### src/rtl/prep_scheduler.sv
// Dirty-slot scheduler for the shared trig/rotate pre-processor. Recomputes dirty shape
// slots round-robin, only while the vertical-blank window is open.
module prep_scheduler #(
    parameter int unsigned MAXSHP = 16,
    parameter int unsigned IDW    = $clog2(MAXSHP),
    parameter int unsigned LAT    = 4
) (
    input  logic              clk,
    input  logic              rst_n,
    input  logic              mark_valid,
    input  logic [IDW-1:0]    mark_id,
    input  logic              mark_all,
    input  logic              endframe,
    input  logic              newframe,
    output logic              ld_en,
    output logic [IDW-1:0]    ld_id,
    output logic              wb_en,
    output logic [IDW-1:0]    wb_id,
    output logic              busy,
    output logic [MAXSHP-1:0] dirty,
    output logic              overrun
);

    localparam int unsigned CW = (LAT > 1) ? $clog2(LAT) : 1;

    typedef enum logic [1:0] {StIdle, StIssue, StWait, StWb} state_e;

    state_e            state_q, state_d;
    logic              win_q, win_d;
    logic [IDW-1:0]    rr_q, rr_d;
    logic [IDW-1:0]    ld_id_q, ld_id_d;
    logic [IDW-1:0]    wb_id_q, wb_id_d;
    logic [CW-1:0]     wait_q, wait_d;
    logic [MAXSHP-1:0] dirty_q, dirty_d;
    logic [MAXSHP-1:0] others;
    logic [MAXSHP-1:0] remaining;
    logic [IDW-1:0]    rr_next;

    // First set bit of vec, scanning upward from start and wrapping at MAXSHP.
    function automatic logic [IDW-1:0] pick(input logic [MAXSHP-1:0] vec,
                                            input logic [IDW-1:0]    start);
        logic [IDW-1:0] res;
        logic [IDW-1:0] idx;
        logic           found;
        res   = start;
        found = 1'b0;
        for (int unsigned k = 0; k < MAXSHP; k++) begin
            idx = IDW'((32'(start) + k) % MAXSHP);
            if (!found && vec[idx]) begin
                res   = idx;
                found = 1'b1;
            end
        end
        return res;
    endfunction

    always_comb begin
        others          = dirty_q;
        others[ld_id_q] = 1'b0;
        rr_next         = (ld_id_q == IDW'(MAXSHP - 1)) ? '0 : ld_id_q + 1'b1;
        remaining       = (state_q == StWb) ? others : dirty_q;
    end

    always_comb begin
        state_d = state_q;
        rr_d    = rr_q;
        ld_id_d = ld_id_q;
        wb_id_d = wb_id_q;
        wait_d  = wait_q;
        dirty_d = dirty_q;
        win_d   = newframe ? 1'b0 : (endframe ? 1'b1 : win_q);

        case (state_q)
            StIdle: begin
                if ((win_q || endframe) && !newframe && (|dirty_q)) begin
                    state_d = StIssue;
                    ld_id_d = pick(dirty_q, rr_q);
                end
            end
            StIssue: begin
                wait_d  = '0;
                state_d = StWait;
            end
            StWait: begin
                wait_d = wait_q + 1'b1;
                if (wait_q == CW'(LAT - 1)) begin
                    state_d = StWb;
                    wb_id_d = ld_id_q;
                end
            end
            StWb: begin
                dirty_d[ld_id_q] = 1'b0;
                rr_d             = rr_next;
                // Chain straight into the next slot so there is no idle gap cycle.
                if (win_q && !newframe && (|others)) begin
                    state_d = StIssue;
                    ld_id_d = pick(others, rr_next);
                end else begin
                    state_d = StIdle;
                end
            end
            default: state_d = StIdle;
        endcase

        // Marks land after the write-back clear so a same-cycle mark wins.
        if (mark_all) begin
            dirty_d = '1;
        end
        for (int unsigned i = 0; i < MAXSHP; i++) begin
            if (mark_valid && (mark_id == IDW'(i))) begin
                dirty_d[i] = 1'b1;
            end
        end
    end

    always_ff @(posedge clk or negedge rst_n) begin
        if (!rst_n) begin
            state_q <= StIdle;
            win_q   <= 1'b0;
            rr_q    <= '0;
            ld_id_q <= '0;
            wb_id_q <= '0;
            wait_q  <= '0;
            dirty_q <= '1;
        end else begin
            state_q <= state_d;
            win_q   <= win_d;
            rr_q    <= rr_d;
            ld_id_q <= ld_id_d;
            wb_id_q <= wb_id_d;
            wait_q  <= wait_d;
            dirty_q <= dirty_d;
        end
    end

    always_comb begin
        ld_en   = (state_q == StIssue);
        wb_en   = (state_q == StWb);
        busy    = (state_q != StIdle);
        ld_id   = ld_id_q;
        wb_id   = wb_id_q;
        dirty   = dirty_q;
        overrun = newframe && ((|remaining) || (state_q == StIssue) || (state_q == StWait));
    end

endmodule

### config.mk
export PLATFORM = asap7
export DESIGN_NAME = prep_scheduler
export DESIGN_NICKNAME = d
export VERILOG_FILES = /design/src/rtl/prep_scheduler.sv
export SDC_FILE = /design/constraint.sdc
export NUM_CORES = 1
export LEC_CHECK = 0
export BUFFER_PORTS_ARGS = -buffer_cell BUFx4_ASAP7_75t_R
export CORE_ASPECT_RATIO = 2
export CORE_MARGIN = 2.5
export CORE_UTILIZATION = 43
export CORNER = BC
export CTS_CLUSTER_SIZE = 20
export DETAILED_ROUTE_END_ITERATION = 16
export PLACE_DENSITY = 0.72
export SETUP_SLACK_MARGIN = 30.0
export SLEW_MARGIN = 20
export SYNTH_ARGS = -nofsm -noshare
export SYNTH_HDL_FRONTEND = slang
export SYNTH_SLANG_ARGS = --single-unit
### constraint.sdc
# times in ps, capacitances in fF
create_clock -name clk -period 462 [get_ports clk]
set_input_delay 46.2 -clock clk [delete_from_list [all_inputs] [get_ports clk]]
set_output_delay 46.2 -clock clk [all_outputs]
set_load 5 [all_outputs]
==> metrics.md, run 1 <==
| Metric | Value |
|---|---|
| CP Class | reg -> reg |
| Sum of negative setup slack | 0 ps |
| Count leader, synth | OA211x2 |
| Pre-CTS WS | 29.54 ps |
| Worst setup path end | ld_id[1]$_DFFE_PN0P_ |
| Dominant combinational cell family by area after synthesis | compound AO/OA/AOI/OAI gates |
| Fraction of layout cells with a size suffix above 1 | 38.31% |
| R2R Path End | ld_id[1]$_DFFE_PN0P_ |
| Sw Share | 53.52% |
| Top post-synthesis cells by area | DFFASRHQNx1 (13%), OA211x2 (11%), AO21x1 (6.7%) |
| Worst Setup Slack, final | 34.14 ps |
| Fraction of registers with async set/reset | 100.0% |
| Count of input and output buffers | 37 |
| XOR/XNOR share of the synthesized area | 4.397% |
| CTS Buf Count | 5 |
| Reg clk slew, reported paths | 16 ps |
| Total GRT Usage | 8.285% |
| Placed Area | 102.0 µm² |
| Placed Cells | around 1000 |
| Vias in the first global route | 7897 |
| P_leak | 67.83 nW |
| CTS tree | done |
| Max-slew headroom | 65.11% |
| DR top layer | M5 |
| Worst r2r src | ld_id[0]$_DFFE_PN0P_ |
| Top-area cell type share of the netlist area | 13.19% |
| Fin util | about half |
| Clock Power Share | around 2.8% |
| Synthesized flop and latch total | 33 |
| Via/cell ratio | 8.408 |
| Critical Path RT | 493 ps |
| DRT M2 WL | 705 µm |
| Starting density of the core | ~44% |
| Final setup viols | 0 |
| Die X | 15.50 µm |
| Worst clock skew | 2.847 ps |
| Pin count of the biggest net entering global routing | 54 |
| Post-Syn Area per Cell | 0.1111 µm² |
| Gpl congestion | a little over 0.6 |
| Number of diodes | 0 |
| H-tree levels | 2 |
| Yosys warns | 1 |
| GRT Residual Overflow | 0 |
| Slew at the pin closest to its max-slew limit | 111.7 ps |
| Max Fclk | between 2000 and 2500 MHz |
| Yosys top cell by area | DFFASRHQNx1 |
| Simple-gate share of the synthesized area | 31.93% |
| Wire length on M3 | 1.767 mm |
| Core Area | about 220 µm² |
| Skew-Pair Late Insertion Delay | 44 ps |
| Layout Nets | approximately 920 |
| Synth cell count leaders | OA211x2 (91), AO21x1 (73), INVx1 (71) |
| Avg WL per Cell | approximately 2.8 µm |
| Via count | about 9000 |
| Synthesized area | 94.84 µm² |
| Worst Hold Class | in -> async |
| DRC violations left | 0 |
| Comb pwr share | between 90% and 100% |
| Post-synthesis compound-gate area fraction | between 40% and 50% |
| Adder-cell share of the synthesized area | 0% |
| CP Launch Type | register |
| Post-route ant nets | 0 |
| DIE AREA | 403.1 µm² |
| Initial DRT Pass Iterations | 4 |
| Clock Path Buffers | 2 |
| Max IR drop VDD | ~5.5 mV |
| Run status | finished clean |
| Post-route clock period utilization | between 90 and 100% |
| Io pins | 38 |
| MaxCap Viol Count | 0 |
| Crit path time final | 427.9 ps |
| Reg power frac | 6.1% |
| Internal power | 1.315 mW |
| Die height | 26.00 µm |
| Sequential element share of the synthesized area | 13.19% |
| R2R depth | 13 |
| Register area | 12.51 µm² |
| Fin. max-slew vios | 0 |
| Netlist cell types | 47 |
| Total Routed Length | 2.969 mm |
| CP Capture Type | register |
| Critical path arrival | 459 ps |
| Multi-input combinational cell area | roughly 74 µm² |
| Worst Setup SP | ld_id[0]$_DFFE_PN0P_ |
| Wire length on M4 | 250 µm |
| Net Sw Power | 1.514 mW |
| Power Density | 27150 nW/µm² |
| CTS Sinks | 33 |
| # fillers | 1137 |
| Detailed Place HPWL | 2.457 mm |
| Fin. Hold Viols | 0 |
| Core Rows | 77 |
| Area growth syn-to-layout | 9.854% |
| Fin area | between 100 and 150 µm² |
| Top FF cell, synth | DFFASRHQNx1 |
| Unrepaired setup endpoints after global routing | no |
| R2r setup slk | 34 ps |
| First-pass GRT wire length | 4.244 mm |
| Critical Path Fanout Max | 53 |
| Iteration-0 DRC count of the detailed router | 242 |
| Cts hold-fix bufs | 0 |
| Count of non-filler cells in the finished layout | 1065 |
| Post-Synthesis Cells | about 850 |
| Clk root buf | BUFx4 |
==> critical path, stage by stage, from the launching register on <==
cell and delay (ps):
DFFASRHQNx1 49, BUFx24 26, AND2x4 22, XNOR2x2 35, OR3x1 27, AND3x1 25, OR5x2 49, OR5x1 34
OR2x2 19, OR4x2 39, NAND2x1 16, OA21x2 20, OA211x2 20, AO211x2 20
==> metrics by stage <==
step	hold slack (ps)	total power, mW
floorplan	20.41	2.365
global placement	41.55	2.641
detailed placement	41.55	2.652
CTS	8.452	2.732
global route	5.486	2.894
finish	5.886	2.829
==> state kept, by name, indices dropped and copies added, names as in the netlist <==
signal and count:
dirty 16, state_q 2, win_q 1, rr_q 4, wait_q 2, wb_id 4
ld_id 4
==> cells in the final DEF, fill, tap and decap left out, types with 2 or more instances in the layout <==
master        n
NOR3x1        5
OAI21x1      23
OA22x2        4
AND2x2       36
AND4x1       20
OR3x2         2
INVx2         3
OA21x2       60
OR4x1        25
OA211x2      91
AOI211x1     10
AOI21x1      27
TIEHIx1      33
AND3x1       33
OR3x1        67
NAND3x1       6
BUFx6f        3
XOR2x2        3
NOR2x1       28
XNOR2x2      23
AO211x2       3
OR5x1         5
AOI221x1      5
AO21x1       73
OR4x2         2
OAI22x1       4
AO32x1        7
BUFx4        43
INVx1        70
OA33x2        5
DFFASRHQNx1  33
AO221x1      10
BUFx3        31
AND5x1        3
OR2x2        24
AO22x1        6
AND2x4        3
OA31x2        2
NAND2x1      63
AOI22x1       6
==> area by class of cell <==
type / count / area share [%]
flip-flops and latches: 33 / 12.01
clock inverters: 1 / 0.08396
multi-input cells: 690 / 71.02
tie cells: 33 / 1.385
well taps: 154 / 4.310
inverters: 74 / 3.177
repair buffers: 74 / 7.361
clock buffers: 6 / 0.6577
==> metal layers <==
| layer | vias up | GRT usage, % |
|---|---|---|
| M4 | 155 | 1.643 |
| M2 | 4842 | 11.91 |
| M6 | 0 | 0 |
| M7 | - | 0 |
| M5 | 0 | 4.684 |
| M3 | 683 | 21.20 |
| M1 | 3275 | - |
==> power by group through the flow <==
stage                     registers [mW]  logic, mW  clock network, mW
after floorplan                    0.165       2.20                  0
after global routing               0.176       2.63             0.0826
final                              0.174       2.58             0.0790
after detailed placement           0.182       2.47                  0
after CTS                          0.179       2.47             0.0794
after global placement             0.181       2.46                  0
==> what timing repair did <==
item / 4_1_cts / 5_1_grt
setup buffers: 0 / 11
resized for setup: 1 / 7
cloned: 0 / 2
endpoints found under the setup margin: 2 / 3
pin swaps: 0 / 8
==> kinds of logic (layout without fill, tap and decap cells) <==
logic type             count (synthesis)  count (layout)
AND/OR/NAND/NOR                      324             325
other                                  1              33
XOR/XNOR                              26              26
buffers and inverters                131             155
flip-flops                            33              33
AO/OA/AOI/OAI                        339             339
==> how the worst min path moves through the flow <==
stage,cells after the start,to,startpoint
2_1_floorplan,0,dirty[0]$_DFF_PN1_,rst_n
3_3_place_gp,1,win_q$_DFFE_PN0P_,win_q$_DFFE_PN0P_
3_5_place_dp,1,win_q$_DFFE_PN0P_,win_q$_DFFE_PN0P_
4_1_cts,1,wb_id[0]$_DFFE_PN0P_,rst_n
5_1_grt,1,wb_id[0]$_DFFE_PN0P_,rst_n
6_report,1,wb_id[0]$_DFFE_PN0P_,rst_n
Power figures use the tool's default switching activity.
==> run 2, diff against run 1 <==
Clock period 462 ps to 440 ps, I/O delays scaled along.
==> run 2 against run 1 <==
Compared with the run above:
- sequential cell count stayed put
- fmax grew 4.8%
- critical path type unchanged
- critical path depth increased by 2
- wire length increased by 3.6%
- final area up 5.8%
- die area is the same
- count of clock-buffer cells in the layout grew 1
==> metrics.md, run 2 (synthesized netlist as in run 1, its figures left out) <==
| Metric | Value |
|---|---|
| Layout Nets | 965 (+4.8%) |
| Avg WL per Cell | 2.772 µm (-0.56%) |
| CP Class | reg -> reg |
| Register area | 12.51 µm² (unchanged) |
| Cts hold-fix bufs | 0 (unchanged) |
| Clk root buf | BUFx4 |
| Max-slew headroom | 62.08% (-3.0 points) |
| Placed Cells | 1051 (+0.57%) |
| R2R depth | 15 (+2) |
| Critical Path RT | 473 ps (-20 ps) |
| Multi-input combinational cell area | 74.58 µm² (+0.79%) |
| Power Density | 28900 nW/µm² (+6.4%) |
| H-tree levels | 2 (unchanged) |
| Crit path time final | 408.4 ps (-19.50 ps) |
| Core Area | 216.7 µm² (unchanged) |
| Worst Hold Class | in -> async |
| MaxCap Viol Count | 0 (unchanged) |
| Die X | 15.50 µm (unchanged) |
| Clock Path Buffers | 2 (unchanged) |
| Worst clock skew | 3.335 ps (+0.4874 ps) |
| CTS Buf Count | 5 (unchanged) |
| Worst hold slack | 4.152 ps (-1.734 ps) |
| Total Routed Length | 3.077 mm (+3.6%) |
| Gpl congestion | 0.6074 (-2.5%) |
| Io pins | 38 (unchanged) |
| Number of diodes | 0 (unchanged) |
| Vias in the first global route | 8105 (+2.6%) |
| Unrepaired setup endpoints after global routing | no |
| Sum of negative setup slack | 0 ps (unchanged) |
| Skew-Pair Late Insertion Delay | 44 ps (about the same) |
| GRT Residual Overflow | 0 (unchanged) |
| First-pass GRT wire length | 4.248 mm (about the same) |
| Critical Path Fanout Max | 8 (-85%) |
| Reg clk slew, reported paths | 18 ps (+2 ps) |
| Slew at the pin closest to its max-slew limit | 121.3 ps (+9.696 ps) |
| CP Capture Type | register |
| Fin area | 110.2 µm² (+5.8%) |
| CTS tree | done |
| Detailed Place HPWL | 2.412 mm (-1.9%) |
| Fin. Hold Viols | 0 (unchanged) |
| Post-route clock period utilization | 92.81% (+0.20 points) |
| Final Power | 3.186 mW (+13%) |
| Most frequent cells in the layout | OA211x2 (91), AO21x1 (72), INVx1 (68) |
| Commonest non-fill, non-tap cell in the layout | OA211x2 |
| Worst r2r src | ld_id[0]$_DFFE_PN0P_ |
| DRC violations left | 0 (unchanged) |
| R2R Path End | ld_id[1]$_DFFE_PN0P_ |
| R2r setup slk | 32 ps (-2 ps) |
| Die height | 26.00 µm (unchanged) |
| Core Rows | 77 (unchanged) |
| # fillers | 1177 (+3.5%) |
| Fraction of layout cells with a size suffix above 1 | 42.36% (+4.1 points) |
| Iteration-0 DRC count of the detailed router | 268 (+11%) |
| CTS Sinks | 33 (unchanged) |
| Run status | finished clean |
| Via count | 9251 (+3.3%) |
| P_leak | 73.96 nW (+9.0%) |
| Number of flip-flops in the largest register | 16 (unchanged) |
| Critical path arrival | 441 ps (-18 ps) |
| Via/cell ratio | 8.334 (-0.88%) |
| Final setup viols | 0 (unchanged) |
| Pin count of the biggest net entering global routing | 41 (-24%) |
| Count of input and output buffers | 37 (unchanged) |
| CP Launch Type | register |
| Fin. max-slew vios | 0 (unchanged) |
| Post-route ant nets | 0 (unchanged) |
| Placed Area | 102.4 µm² (+0.40%) |
| Max Fclk | 2449 MHz (+4.8%) |
| Area growth syn-to-layout | 16.22% |
| Count of non-filler cells in the finished layout | 1110 (+4.2%) |
| Max IR drop VDD | 6.703 mV (+21%) |
| Starting density of the core | 43.77% (unchanged) |
| DIE AREA | 403.1 µm² (unchanged) |
| Initial DRT Pass Iterations | 4 (unchanged) |
| Total GRT Usage | 8.266% (-0.019 points) |
run 2: cell types whose count changed in the layout (fill, tap and decap cells not counted), sizes merged:
cell  previous run  this run
BUF             80       125
run 2: cell type report:
class | count | area share [%]
Tie cell | 33 | 1.310
Sequential cell | 33 | 11.35
Inverter | 74 | 3.069
Clock inverter | 1 | 0.07936
Clock buffer | 7 | 0.8862
Multi-Input combinational cell | 690 | 67.66
Timing Repair Buffer | 118 | 11.57
Tap cell | 154 | 4.074
run 2: worst max-delay path by stage:
| stage | slack [ps] | start | cells past startpoint | end |
|---|---|---|---|---|
| after detailed placement | 10 | ld_id[1]$_DFFE_PN0P_ | 13 | ld_id[1]$_DFFE_PN0P_ |
| after global placement | 13 | ld_id[1]$_DFFE_PN0P_ | 13 | ld_id[1]$_DFFE_PN0P_ |
| after floorplan | 24 | ld_id[1]$_DFFE_PN0P_ | 14 | ld_id[1]$_DFFE_PN0P_ |
| after CTS | 31 | rr_q[1]$_DFFE_PN0P_ | 13 | ld_id[1]$_DFFE_PN0P_ |
| final | 32 | ld_id[0]$_DFFE_PN0P_ | 15 | ld_id[1]$_DFFE_PN0P_ |
| after global routing | 28 | rr_q[1]$_DFFE_PN0P_ | 14 | ld_id[0]$_DFFE_PN0P_ |
run 2: power by group:
group	internal [mW]	switching [mW]
Combinational	1.34	1.55
Sequential	0.149	0.0354
Clock	0.0591	0.0462
run 2: worst max-delay path: stages (launching register included):
cell and delay [ps]:
DFFASRHQNx1 47, BUFx10 20, BUFx4f 17, AND2x4 18, XNOR2x2 35, OR3x1 26, AND3x1 24, OR5x2 44
BUFx6f 15, OR2x2 16, OA211x2 27, OR5x1 33, AO32x1 26, OAI21x1 7, AO21x1 15, AO211x2 21
run 2: stage by stage:
step                      worst slack (ps)  utilization (%)
after floorplan                      24.41                -
after global placement               13.03            47.24
after detailed placement             9.786            47.24
after CTS                            31.16            48.19
after global routing                 27.67            50.87
final                                31.64            50.87
run 2: routing by layer:
| layer | GRT usage, % | vias to the layer above | routed length (µm) | share of wire, % |
|---|---|---|---|---|
| M1 | - | 3364 | - | - |
| M2 | 11.75 | 4948 | 711 | 23 |
| M3 | 21.07 | 768 | 1809 | 59 |
| M4 | 1.969 | 171 | 306 | 9.9 |
| M5 | 4.596 | 0 | 249 | 8.1 |
| M6 | 0 | 0 | 0 | 0 |
| M7 | 0 | - | 0 | 0 |
run 2: timing repair:
action / 4_1_cts / 5_1_grt
cloned: 1 / 9
setup buffers: 4 / 37
endpoints found under the hold margin: 0 / 0
pin swaps: 8 / 34
resized for setup: 14 / 36
endpoints found under the setup margin: 4 / 4
